<file path="src/rtl/irq_pkg.sv">
// Shared definitions for the interrupt controller: FSM encoding and default geometry.
package irq_pkg;

    typedef enum logic [0:0] {
        StIdle,
        StService
    } irq_state_e;

    localparam int unsigned NumIrqDefault       = 3;
    localparam int unsigned DataBitsDefault     = 32;
    localparam logic [31:0] VectorBaseDefault   = 32'h0000_0800;
    localparam logic [31:0] VectorStrideDefault = 32'h0000_0040;

    // Index width that stays legal for a single request line.
    function automatic int unsigned idx_bits(input int unsigned n);
        return (n > 1) ? $clog2(n) : 1;
    endfunction

endpackage

</file>
<file path="src/rtl/irq_priority_encoder.sv">
// Fixed-priority encoder: lowest set index wins; sel_valid flags any request.
module irq_priority_encoder #(
    parameter int unsigned NUM_IRQ  = 3,
    parameter int unsigned IDX_BITS = 2
) (
    input  logic [NUM_IRQ-1:0]  req,
    output logic [IDX_BITS-1:0] select,
    output logic                sel_valid
);

    always_comb begin
        select    = '0;
        sel_valid = 1'b0;
        // Scan from the top down so the lowest index is the last to overwrite.
        for (int i = int'(NUM_IRQ) - 1; i >= 0; i--) begin
            if (req[i]) begin
                select    = IDX_BITS'(i);
                sel_valid = 1'b1;
            end
        end
    end

endmodule

</file>
<file path="src/rtl/irq_controller.sv">
// Prioritised interrupt controller beside the PC register: edge-latched pending bits,
// software mask, per-source vectors, EPC/ERET. Define IRQ_NESTED_EN for preemption + EPC stack.
module irq_controller
    import irq_pkg::*;
#(
    parameter int unsigned          NUM_IRQ       = NumIrqDefault,
    parameter int unsigned          DATA_BITS     = DataBitsDefault,
    parameter logic [DATA_BITS-1:0] VECTOR_BASE   = DATA_BITS'(VectorBaseDefault),
    parameter logic [DATA_BITS-1:0] VECTOR_STRIDE = DATA_BITS'(VectorStrideDefault)
) (
    input  logic                 clk,
    input  logic                 rst,
    input  logic [NUM_IRQ-1:0]   irq_req,
    input  logic                 cpu_step,
    input  logic [DATA_BITS-1:0] pc_next_in,
    input  logic                 eret,
    input  logic                 mask_we,
    input  logic [NUM_IRQ-1:0]   mask_din,
    output logic                 irq_take,
    output logic [DATA_BITS-1:0] irq_vector,
    output logic                 eret_take,
    output logic [DATA_BITS-1:0] epc,
    output logic                 ie,
    output logic [NUM_IRQ-1:0]   mask,
    output logic [NUM_IRQ-1:0]   pending,
    output logic [NUM_IRQ-1:0]   in_service
);

    localparam int unsigned IdxBits = idx_bits(NUM_IRQ);

    irq_state_e           state_q;
    logic                 ie_q;
    logic [NUM_IRQ-1:0]   mask_q;
    logic [NUM_IRQ-1:0]   pending_q;
    logic [NUM_IRQ-1:0]   in_service_q;
    logic [NUM_IRQ-1:0]   req_prev_q;
    logic [DATA_BITS-1:0] epc_q;

    logic [NUM_IRQ-1:0]   req_rise;
    logic [NUM_IRQ-1:0]   masked;
    logic [NUM_IRQ-1:0]   take_onehot;
    logic [IdxBits-1:0]   select;
    logic                 sel_valid;
    logic                 take_en;
    logic                 eret_en;

    assign req_rise = irq_req & ~req_prev_q;
    assign masked   = pending_q & mask_q;

    irq_priority_encoder #(
        .NUM_IRQ  (NUM_IRQ),
        .IDX_BITS (IdxBits)
    ) u_select (
        .req       (masked),
        .select    (select),
        .sel_valid (sel_valid)
    );

    assign irq_vector = VECTOR_BASE + DATA_BITS'(select) * VECTOR_STRIDE;

`ifdef IRQ_NESTED_EN
    localparam int unsigned SpBits = $clog2(NUM_IRQ + 1);

    logic [IdxBits-1:0]   svc_idx;
    logic                 svc_valid;
    logic                 preempt;
    logic [DATA_BITS-1:0] stk_epc_q [NUM_IRQ];
    logic [NUM_IRQ-1:0]   stk_svc_q [NUM_IRQ];
    logic [SpBits-1:0]    sp_q;

    irq_priority_encoder #(
        .NUM_IRQ  (NUM_IRQ),
        .IDX_BITS (IdxBits)
    ) u_in_service (
        .req       (in_service_q),
        .select    (svc_idx),
        .sel_valid (svc_valid)
    );

    assign preempt = sel_valid & svc_valid & (select < svc_idx);
`endif

    always_comb begin
        take_en = 1'b0;
        eret_en = 1'b0;
        if (!rst && cpu_step) begin
            case (state_q)
                StIdle:    take_en = ie_q & sel_valid;
                StService: begin
                    eret_en = eret;
`ifdef IRQ_NESTED_EN
                    // A same-cycle ERET wins; the preempting source is retried afterwards.
                    take_en = ~eret & preempt;
`endif
                end
                default: ;
            endcase
        end
    end

    always_comb begin
        take_onehot = '0;
        if (take_en) begin
            take_onehot[select] = 1'b1;
        end
    end

    always_ff @(posedge clk) begin
        if (rst) begin
            state_q      <= StIdle;
            ie_q         <= 1'b1;
            mask_q       <= '0;
            pending_q    <= '0;
            in_service_q <= '0;
            req_prev_q   <= '0;
            epc_q        <= '0;
`ifdef IRQ_NESTED_EN
            sp_q         <= '0;
`endif
        end else begin
            req_prev_q <= irq_req;
            // New edges are ORed in after the clear so set wins.
            pending_q  <= (pending_q & ~take_onehot) | req_rise;
            if (mask_we) begin
                mask_q <= mask_din;
            end
            if (take_en) begin
                epc_q        <= pc_next_in;
                in_service_q <= take_onehot;
                ie_q         <= 1'b0;
                state_q      <= StService;
`ifdef IRQ_NESTED_EN
                if (state_q == StService) begin
                    stk_epc_q[sp_q] <= epc_q;
                    stk_svc_q[sp_q] <= in_service_q;
                    sp_q            <= sp_q + 1'b1;
                end
`endif
            end else if (eret_en) begin
`ifdef IRQ_NESTED_EN
                if (sp_q != '0) begin
                    epc_q        <= stk_epc_q[sp_q - 1'b1];
                    in_service_q <= stk_svc_q[sp_q - 1'b1];
                    sp_q         <= sp_q - 1'b1;
                end else begin
                    in_service_q <= '0;
                    ie_q         <= 1'b1;
                    state_q      <= StIdle;
                end
`else
                in_service_q <= '0;
                ie_q         <= 1'b1;
                state_q      <= StIdle;
`endif
            end
        end
    end

    assign irq_take   = take_en;
    assign eret_take  = eret_en;
    assign epc        = epc_q;
    assign ie         = ie_q;
    assign mask       = mask_q;
    assign pending    = pending_q;
    assign in_service = in_service_q;

endmodule

</file>
<file path="config.mk">
export PLATFORM = ihp-sg13g2
export DESIGN_NAME = irq_controller
export DESIGN_NICKNAME = d
export VERILOG_FILES = /design/src/rtl/irq_pkg.sv /design/src/rtl/irq_priority_encoder.sv /design/src/rtl/irq_controller.sv
export SDC_FILE = /design/constraint.sdc
export NUM_CORES = 1
export LEC_CHECK = 0
export BUFFER_PORTS_ARGS = -buffer_cell sg13g2_buf_4
export CAP_MARGIN = 30
export CORE_ASPECT_RATIO = 0.5
export CORE_MARGIN = 22
export CORE_UTILIZATION = 27
export CTS_CLUSTER_DIAMETER = 200
export DETAILED_ROUTE_END_ITERATION = 10
export GPL_TIMING_DRIVEN = 0
export HOLD_SLACK_MARGIN = 0.08
export PLACE_DENSITY = 0.54
export SETUP_SLACK_MARGIN = 0.3
export SLEW_MARGIN = 20
export SYNTH_ARGS = -nofsm -noshare
export SYNTH_HDL_FRONTEND = slang
export SYNTH_SLANG_ARGS = --single-unit
</file>
<file path="constraint.sdc">
create_clock -name clk -period 2.6 [get_ports clk]
set_clock_uncertainty 0.15 [all_clocks]
set_input_delay 0.39 -clock clk [delete_from_list [all_inputs] [get_ports clk]]
set_output_delay 0.39 -clock clk [all_outputs]
set_load 0.005 [all_outputs]
</file>
==> flow_metrics.py, run 1 <==
metrics = {
    "floorplan": {
        "die_area_mm2": 0.0281,
        "fp.dieH_um": 130,
        "initial_core_util_pct": 28.0,
        "tap_cells": 0,
        "io_pins": 119,
        "rows": 22,
        "core_area_mm2": 0.0143,
        "dieWidth_um": 216,
    },
    "drt": {
        "routed_wl_mm": 9.75,
        "drt-metal2-wl_mm": 6.14,
        "ant_nets": 0,
        "vias": 1687,
        "wl_metal4_um": 79,
        "detail_route.wl_per_cell_um": 25.7,
        "viasPerCell": 4.44,
        "wl_metal3_mm": 3.53,
        "dr.pass1.iters": 4,
        "drc_errors": 0,
        "dr.first_iter.drc_count": 67,
    },
    "run": {
        "max_cap_violations": 0,
    },
    "synth": {
        "synth.distinct_cells": 19,
        "synth_area_mm2": 0.00400,
        "yosysSeqAreaShare_pct": 56.3,
        "synth-seq-cells": 46,
        "yosysTopAreaCellShare_pct": 56.3,
        "synth_top_cell_by_area": "dfrbpq_1",
        "avgSynthCellArea_um2": 20.0,
        "synthCells": 200,
        "synth_area_leaders": "dfrbpq_1 (56%), mux2_1 (15%), nor2b_1 (8.2%)",
        "yosysWarnings": 1,
        "synth_flop_cell": "dfrbpq_1",
    },
    "worst_setup_path": {
        "cp.arrival_ns": 1.45,
        "path_cells": "buf_4, nor2b_2, and2_1, and2_1, buf_8, buf_1, buf_16, buf_4",
        "cp_data_required_time_ns": 2.06,
        "worstPathMaxFanout": 8,
        "critical_path.max_stage_delay_ns": 0.28,
        "critical_path_class": "in2out",
        "start_kind": "input port",
        "worstSetupEndpointType": "output port",
        "slowest_stage": "buf_1",
    },
    "layout": {
        "drive_above_1_share_pct": 27.1,
        "area_delta_synth_final_pct": 52.0,
        "fillers": 889,
        "insertedDiodeCount": 0,
        "stdcell_area_mm2": 0.00608,
        "instances_no_fill": 380,
        "fin_nets": 423,
    },
    "grt": {
        "grt_pass1_vias": 1905,
        "grt_pass1_wl_mm": 14.9,
        "grt_max_degree": 9,
        "antenna_found_initial": 0,
        "grt_overflow": 0,
        "grt_usage_pct": 4.80,
    },
    "timing": {
        "max_slew_margin_pct": 86.8,
        "period_share_pct": 76.4,
        "report.final.slew_viol_count": 0,
        "rsz0062_at_grt": "no",
        "drv_fanout": 0,
        "fin_crit_ns": 1.99,
        "worst_pin_slew_ns": 0.331,
        "hold_viol": 0,
        "timing.setup.tns_ns": 0,
        "setup_viol": 0,
        "fmax_ghz": 0.503,
    },
    "clocking": {
        "cts_inserted_buffers": 9,
        "clkTransAtPathRegs_ns": 0.03,
        "cts_max_path_buffers": 2,
        "clkLatencyLatePin_ns": 0.17,
        "hold_buffers": 0,
        "cts_tree": "done",
        "cts_resized": 0,
        "root_buffer": "buf_8",
        "cts_max_level": 3,
        "clock_sinks": 46,
        "cts_setup_buffers": 0,
    },
    "min_path": {
        "hold_class": "reg2reg",
    },
    "outcome": {
        "outcome": "finished, final reports clean",
    },
    "placed_design": {
        "place_congestion": 0.527,
        "place_inst": 369,
        "dp_hpwl_mm": 8.37,
        "port_buffers": 87,
        "dpl-instance-area_mm2": 0.00586,
    },
    "pwr": {
        "combPwrFrac_pct": 8.7,
        "clock_power_share_pct": 27.8,
        "internal_power_mw": 1.33,
        "p_sw_share_pct": 15.4,
        "leakagePower_nw": 556,
        "powerDensity_mw_per_mm2": 258,
        "p_switching_mw": 0.241,
        "seq_power_share_pct": 63.4,
        "max-vdd-ir-drop_uv": 1320,
    },
}
==> flip-flops by register name, summed over array words and instances, names as in the netlist <==
signal / cells
state_q: 1
in_service: 3
req_prev_q: 3
pending: 3
epc: 32
ie: 1
mask: 3
==> area by class of cell <==
| type | count | area, µm² | area share, % |
|---|---|---|---|
| Sequential cell | 46 | 2250 | 37.1 |
| Clock inverter | 2 | 10.9 | 0.179 |
| Tie cell | 76 | 552 | 9.07 |
| Timing Repair Buffer | 95 | 1320 | 21.7 |
| Multi-Input combinational cell | 108 | 1280 | 21.0 |
| Buffer | 39 | 430 | 7.07 |
| Inverter | 5 | 27.2 | 0.447 |
| Clock buffer | 9 | 212 | 3.49 |
==> power by group through the flow <==
stage	Combinational [mW]	Clock, mW	Sequential (mW)
floorplan	0.0606	0	1.00
global placement	0.129	0	1.00
detailed placement	0.133	0	1.00
CTS	0.133	0.453	0.995
global route	0.151	0.479	0.996
finish	0.137	0.436	0.995
==> placed cells by master, fill, tap and decap left out, drive strengths merged <==
cell	netlist	final
nor2	4	4
nand2	4	4
nand2b	4	4
and2	6	6
nand3	6	6
a21oi	3	3
inv	5	7
nand4	2	2
o21ai	4	4
tielo	1	29
dfrbpq	46	46
a22oi	5	5
mux2	32	32
nor2b	38	38
buf	39	143
tiehi	1	47
==> cells in the mapped netlist, types with 3 or more instances <==
| cell type | n |
|---|---|
| dfrbpq_1 | 46 |
| buf_16 | 3 |
| a22oi_1 | 5 |
| nand2_1 | 4 |
| buf_1 | 34 |
| o21ai_1 | 4 |
| nand3_1 | 6 |
| nand2b_1 | 4 |
| a21oi_1 | 3 |
| nor2_1 | 4 |
| mux2_1 | 32 |
| and2_1 | 6 |
| inv_1 | 5 |
| nor2b_1 | 36 |
==> worst paths after layout <==
kind / to / start / slack (ns) / cells past startpoint
worst max-delay path: irq_take / cpu_step / 0.61 / 8
worst min-delay path: in_service[0] / in_service[0] / 0.15 / 2
worst max register to register: epc[1] / ie / 0.77 / 8
worst min register to register: in_service[0] / in_service[0] / 0.15 / 2
==> routing by layer <==
layer   track usage (%)  vias up  part of all wire (%)
Metal5                0        -                     0
Metal4                0        0                  0.81
Metal3             6.41        8                    36
Metal2             13.7      730                    63
Metal1                -      949                     -
==> logic make-up (layout without fill, tap and decap cells) <==
family	after synthesis	in the layout	share of synthesized area (%)
compound gates	12	12	2.94
mux	32	32	14.5
flops	46	46	56.3
buf+inv	44	150	11.4
other cells	2	76	0.363
simple gates	64	64	14.4
==> through the flow <==
| stage | total power [mW] | utilization [%] | setup slack, ns | hold slack, ns |
|---|---|---|---|---|
| after global routing | 1.63 | 42.6 | 0.509 | 0.186 |
| after global placement | 1.13 | 40.6 | 0.932 | 0.145 |
| after detailed placement | 1.14 | 41.0 | 0.503 | 0.156 |
| final | 1.57 | 42.6 | 0.614 | 0.155 |
| after CTS | 1.58 | 42.6 | 0.599 | 0.164 |
| after floorplan | 1.06 | - | 1.13 | 0.134 |
==> critical path: cells and delay by family <==
family | cells | cell delay (ns)
and+or+nand+nor | 3 | 0.38
buffers and inverters | 5 | 0.67
(Power assumes the default switching activity.)
==> run 2, diff against run 1 <==
==> constraint.sdc (replaced) <==
create_clock -name clk -period 1.98 [get_ports clk]
set_clock_uncertainty 0.15 [all_clocks]
set_input_delay 0.297 -clock clk [delete_from_list [all_inputs] [get_ports clk]]
set_output_delay 0.297 -clock clk [all_outputs]
set_load 0.005 [all_outputs]
==> run 2 against run 1 <==
Sequential share of layout area is 0.16 points lower. Critical path type is now reg2out. Combinational power is 33% higher. Critical endpoint unchanged. First-iteration DRC count is 13% lower. Highest routed layer unchanged. Register-to-register slack worse by 0.30 ns. Clock-buffer cell count stayed put. Sequential cell count stayed put.
==> flow_metrics.py, run 2 (synthesis gave the netlist of run 1 again) <==
metrics = {
    "worst_setup_path": {
        "r2r_cells": 8,
        "worstSetupEndpointType": "output port",
        "worstPathMaxFanout": 8,
        "cp.arrival_ns": 1.08,
        "cp_data_required_time_ns": 1.53,
        "worst-path-buf-inv": 4,
        "slowest_stage": "dfrbpq_2",
        "rrSetupSlack_ns": 0.47,
        "start_kind": "flop",
        "critical_path_class": "reg2out",
        "path_cells": "a22oi_1, nand2b_1, and2_1, buf_8, buf_8, buf_16, buf_4",
        "critical_path.max_stage_delay_ns": 0.21,
        "critical-path-top-delay-family": "buffers and inverters",
        "worst-path-stages": 7,
        "cp_common_cell": "buf_8",
    },
    "clocking": {
        "clock_sinks": 46,
        "clkTransAtPathRegs_ns": 0.03,
        "cts_inserted_buffers": 9,
        "root_buffer": "buf_8",
        "cts_max_path_buffers": 2,
        "clkLatencyLatePin_ns": 0.17,
        "cts_tree": "done",
        "cts_max_level": 3,
    },
    "timing": {
        "report.final.slew_viol_count": 0,
        "timing.setup.tns_ns": 0,
        "fmax_ghz": 0.653,
        "max_slew_margin_pct": 91.0,
        "setup_viol": 0,
        "period_share_pct": 77.3,
        "worst_pin_slew_ns": 0.226,
        "drv_fanout": 0,
        "rsz0062_at_grt": "no",
        "fin_crit_ns": 1.53,
        "layout_setup_ws_ns": 0.450,
        "hold_viol": 0,
    },
    "pwr": {
        "p_switching_mw": 0.317,
        "p_sw_share_pct": 15.4,
        "combPwrFrac_pct": 8.8,
        "powerDensity_mw_per_mm2": 337,
        "leakagePower_nw": 556,
        "max-vdd-ir-drop_uv": 2330,
        "clock_power_share_pct": 27.8,
        "internal_power_mw": 1.74,
        "seq_power_share_pct": 63.4,
    },
    "grt": {
        "use_metal4_pct": 0,
        "antenna_found_initial": 0,
        "grt_usage_pct": 4.80,
        "use_metal3_pct": 6.41,
        "busiest_layer": "Metal2",
        "grt_overflow": 0,
        "grt_pass1_vias": 1907,
        "grt_pass1_wl_mm": 14.9,
        "grtUsagemetal2_pct": 13.7,
        "grt_max_degree": 9,
    },
    "layout": {
        "insertedDiodeCount": 0,
        "stdcell_area_mm2": 0.00612,
        "instances_no_fill": 382,
        "area_delta_synth_final_pct": 52.9,
        "drive_above_1_share_pct": 28.0,
        "final_core_util_pct": 42.8,
        "largest_reg_flops": 32,
        "fin_nets": 425,
        "final_cell_mix": "buf_4 (87), tiehi (47), dfrbpq_1 (44), buf_1 (42), nor2b_1 (36)",
        "final_common_cell": "buf_4",
    },
    "floorplan": {
        "core_area_mm2": 0.0143,
        "initial_core_util_pct": 28.0,
        "fp.dieH_um": 130,
        "io_pins": 119,
        "rows": 22,
        "dieWidth_um": 216,
        "tap_cells": 0,
        "die_area_mm2": 0.0281,
    },
    "min_path": {
        "hold_class": "in2reg",
        "hold_depth": 2,
    },
    "placed_design": {
        "dp_hpwl_mm": 8.37,
        "dpl-instance-area_mm2": 0.00586,
        "place_congestion": 0.527,
        "pre_cts_slack_ns": -0.0244,
        "place_inst": 369,
        "port_buffers": 87,
    },
    "run": {
        "max_cap_violations": 0,
    },
    "outcome": {
        "outcome": "finished, final reports clean",
    },
    "drt": {
        "drc_errors": 0,
        "detail_route.wl_per_cell_um": 25.6,
        "routed_wl_mm": 9.79,
        "viasPerCell": 4.45,
        "dr.pass1.iters": 4,
        "ant_nets": 0,
        "vias": 1698,
        "dr.first_iter.drc_count": 58,
    },
}
## run 2: power by group through the flow
stage                     logic [mW]  clock network [mW]  registers (mW)
after global placement         0.170                   0            1.32
final                          0.182               0.573            1.31
after global routing           0.200               0.629            1.31
after CTS                      0.175               0.595            1.31
after detailed placement       0.174                   0            1.32
after floorplan               0.0795                   0            1.31
## run 2: area by class of cell
type | count | area (µm²)
repair buffers | 97 | 1350
tie cells | 76 | 552
inverters | 5 | 27.2
fillers | 883 | 8170
clock buffers | 9 | 212
plain buffers | 39 | 430
clock inverters | 2 | 10.9
flip-flops and latches | 46 | 2260
multi-input cells | 108 | 1280
## run 2: path summary, 6_finish.rpt
kind | end | startpoint
max | irq_take | mask[0]
min reg2reg | in_service[0] | in_service[0]
max reg2reg | epc[8] | ie
min | req_prev_q[1] | irq_req[1]
## run 2: timing repair
action,in CTS,in global routing
hold buffers,0,0
setup endpoints to repair,17,5
pin swaps,0,1
gates resized for setup,3,3
setup buffers,0,2
## run 2: per-layer routing
| layer | vias up | part of all wire, % | routed length, µm |
|---|---|---|---|
| Metal1 | 955 | - | - |
| Metal2 | 733 | 63 | 6170 |
| Metal3 | 10 | 36 | 3540 |
| Metal4 | 0 | 0.79 | 77 |
| Metal5 | - | 0 | 0 |
## run 2: stage by stage
stage / hold slack, ns / total power, mW
after floorplan: 0.134 / 1.39
after global placement: 0.145 / 1.49
after detailed placement: 0.156 / 1.49
after CTS: 0.121 / 2.08
after global routing: 0.116 / 2.14
final: 0.129 / 2.06
==> run 3, diff against run 2 <==
--- a/config.mk
+++ b/config.mk
@@ -14,7 +14,7 @@
 export DETAILED_ROUTE_END_ITERATION = 10
 export GPL_TIMING_DRIVEN = 0
 export HOLD_SLACK_MARGIN = 0.08
-export PLACE_DENSITY = 0.54
+export PLACE_DENSITY = 0.56
 export SETUP_SLACK_MARGIN = 0.3
 export SLEW_MARGIN = 20
 export SYNTH_ARGS = -nofsm -noshare
==> constraint.sdc (replaced) <==
create_clock -name clk -period 1.3 [get_ports clk]
set_clock_uncertainty 0.15 [all_clocks]
set_input_delay 0.195 -clock clk [delete_from_list [all_inputs] [get_ports clk]]
set_output_delay 0.195 -clock clk [all_outputs]
set_load 0.005 [all_outputs]
==> run 3 against run 2 <==
The run now ends with negative setup slack unresolved. Routed wire length increased by 10%. Highest routed layer unchanged. First-iteration DRC count up 140%. Critical path depth increased by 1. Sequential power is 52% higher. Sequential cell count is the same. Total power rose by 59%. Worst setup slack lost 0.54 ns. Final cell count up 19%. Clock-buffer cell count unchanged. Cell area rose by 23%. Largest cell class is now non-clock buffers. Sequential share of layout area fell by 6.7 points. Critical endpoint unchanged. Non-clock buffer count increased by 73.
==> flow_metrics.py, run 3 (synthesis gave the netlist of run 1 again) <==
metrics = {
    "outcome": {
        "outcome": "complete, but fails checks",
        "violations": "negative setup slack",
    },
    "worst_setup_path": {
        "timing.rr.end": "epc[0]",
        "rrSetupSlack_ns": -0.07,
        "cp_data_required_time_ns": 0.95,
        "r2r_cells": 10,
        "start_kind": "flop",
        "critical_path_class": "reg2out",
        "cp.arrival_ns": 1.04,
        "worstPathMaxFanout": 4,
        "worstSetupEndpointType": "output port",
        "reg2reg_from": "ie",
    },
    "grt": {
        "grt_pass1_wl_mm": 16.0,
        "grt_pass1_vias": 2148,
        "grt_max_degree": 9,
        "antenna_found_initial": 0,
        "grt_overflow": 0,
        "grt_usage_pct": 5.15,
    },
    "timing": {
        "rsz0062_at_grt": "yes",
        "setup_viol": 36,
        "period_share_pct": 107,
        "hold_viol": 0,
        "max_slew_margin_pct": 93.2,
        "report.final.slew_viol_count": 0,
        "drv_fanout": 0,
        "layout_setup_ws_ns": -0.0881,
        "worst_pin_slew_ns": 0.170,
        "fmax_ghz": 0.720,
        "fin_crit_ns": 1.39,
    },
    "drt": {
        "ant_nets": 0,
        "dr.pass1.iters": 4,
        "drc_errors": 0,
        "viasPerCell": 4.28,
        "dr.first_iter.drc_count": 142,
        "routed_wl_mm": 10.8,
        "vias": 1947,
        "detail_route.wl_per_cell_um": 23.8,
    },
    "floorplan": {
        "core_area_mm2": 0.0143,
        "die_area_mm2": 0.0281,
        "rows": 22,
        "fp.dieH_um": 130,
        "initial_core_util_pct": 28.0,
        "io_pins": 119,
        "tap_cells": 0,
        "dieWidth_um": 216,
    },
    "clocking": {
        "root_buffer": "buf_8",
        "cts_max_level": 3,
        "cts_max_path_buffers": 2,
        "clkTransAtPathRegs_ns": 0.03,
        "clkLatencyLatePin_ns": 0.17,
        "cts_tree": "done",
        "clock_sinks": 46,
        "cts_inserted_buffers": 9,
    },
    "pwr": {
        "powerDensity_mw_per_mm2": 437,
        "max-vdd-ir-drop_uv": 11000,
        "leakagePower_nw": 509,
    },
    "layout": {
        "area_delta_synth_final_pct": 87.6,
        "largest_reg_flops": 32,
        "final_cell_mix": "buf_4 (84), buf_1 (58), tiehi (47), dfrbpq_1 (39), dlygate4sd3_1 (39)",
        "final_common_cell": "buf_4",
        "drive_above_1_share_pct": 28.6,
        "insertedDiodeCount": 0,
        "final_core_util_pct": 52.5,
        "fin_nets": 498,
    },
    "placed_design": {
        "pre_cts_slack_ns": -0.647,
        "dp_hpwl_mm": 8.30,
        "place_congestion": 0.529,
        "port_buffers": 87,
    },
    "min_path": {
        "hold_end": "ie",
        "hold_class": "in2reg",
        "hold_depth": 3,
        "min_from": "rst",
    },
    "run": {
        "max_cap_violations": 0,
    },
}
-- run 3: changes by cell type in the layout (fill, tap and decap cells not counted) --
cell | before | now
dfrbpq_1 | 44 | 39
buf_16 | 3 | 13
dfrbpq_2 | 2 | 7
buf_8 | 12 | 20
buf_2 | 1 | 4
buf_4 | 87 | 84
buf_1 | 42 | 58
dlygate4sd3_1 | 0 | 39
-- run 3: worst max-delay path: stages (launching register included) --
cell      delay [ns]
dfrbpq_2        0.18
nor2b_2         0.11
buf_1           0.08
and2_1          0.10
and2_1          0.11
buf_8           0.09
buf_16          0.07
buf_16          0.07
buf_8           0.06
-- run 3: metal layers --
metal	track usage [%]	vias up	wire length [µm]
Metal1	-	1106	-
Metal2	15.1	820	7040
Metal3	6.59	21	3600
Metal4	0	0	181
Metal5	0	-	0
-- run 3: final cells by class --
cell class,count,area (µm²)
fillers,757,6780
repair buffers,170,2710
flip-flops and latches,46,2270
multi-input cells,108,1280
tie cells,76,552
plain buffers,39,452
clock buffers,9,212
inverters,5,27.2
clock inverters,2,10.9
-- run 3: power by group --
group	internal, mW	switching (mW)	total (mW)
sequential	1.97	0.0168	1.99
clock	0.513	0.350	0.864
combinational	0.286	0.136	0.422
-- run 3: what timing repair did --
action,CTS,global route
gates resized for setup,31,22
setup buffers,27,9
hold endpoints to repair,40,1
hold buffers,38,1
pin swaps,9,7
cloned,0,0
endpoints found under the setup margin,41,50
-- run 3: how the worst max path moves through the flow --
stage                  start  endpoint
finish                    ie  irq_take
global route              ie  irq_take
CTS                  mask[0]  irq_take
detailed placement  cpu_step   epc[28]
global placement    cpu_step   epc[23]
floorplan                rst   epc[16]
-- run 3: stage by stage --
step / instance area [µm²] / TNS, ns / instances / hold slack (ns) / total power [mW]
final: 7510 / -1.86 / 455 / 0.0929 / 3.28
after global routing: 7510 / -4.95 / 455 / 0.0988 / 3.39
after CTS: 7190 / -0.00870 / 445 / 0.0830 / 3.27
after detailed placement: 5880 / -17.82 / 369 / 0.159 / 2.27
after global placement: 5820 / 0 / 361 / 0.154 / 2.27
after floorplan: 4560 / 0 / 274 / 0.135 / 2.13
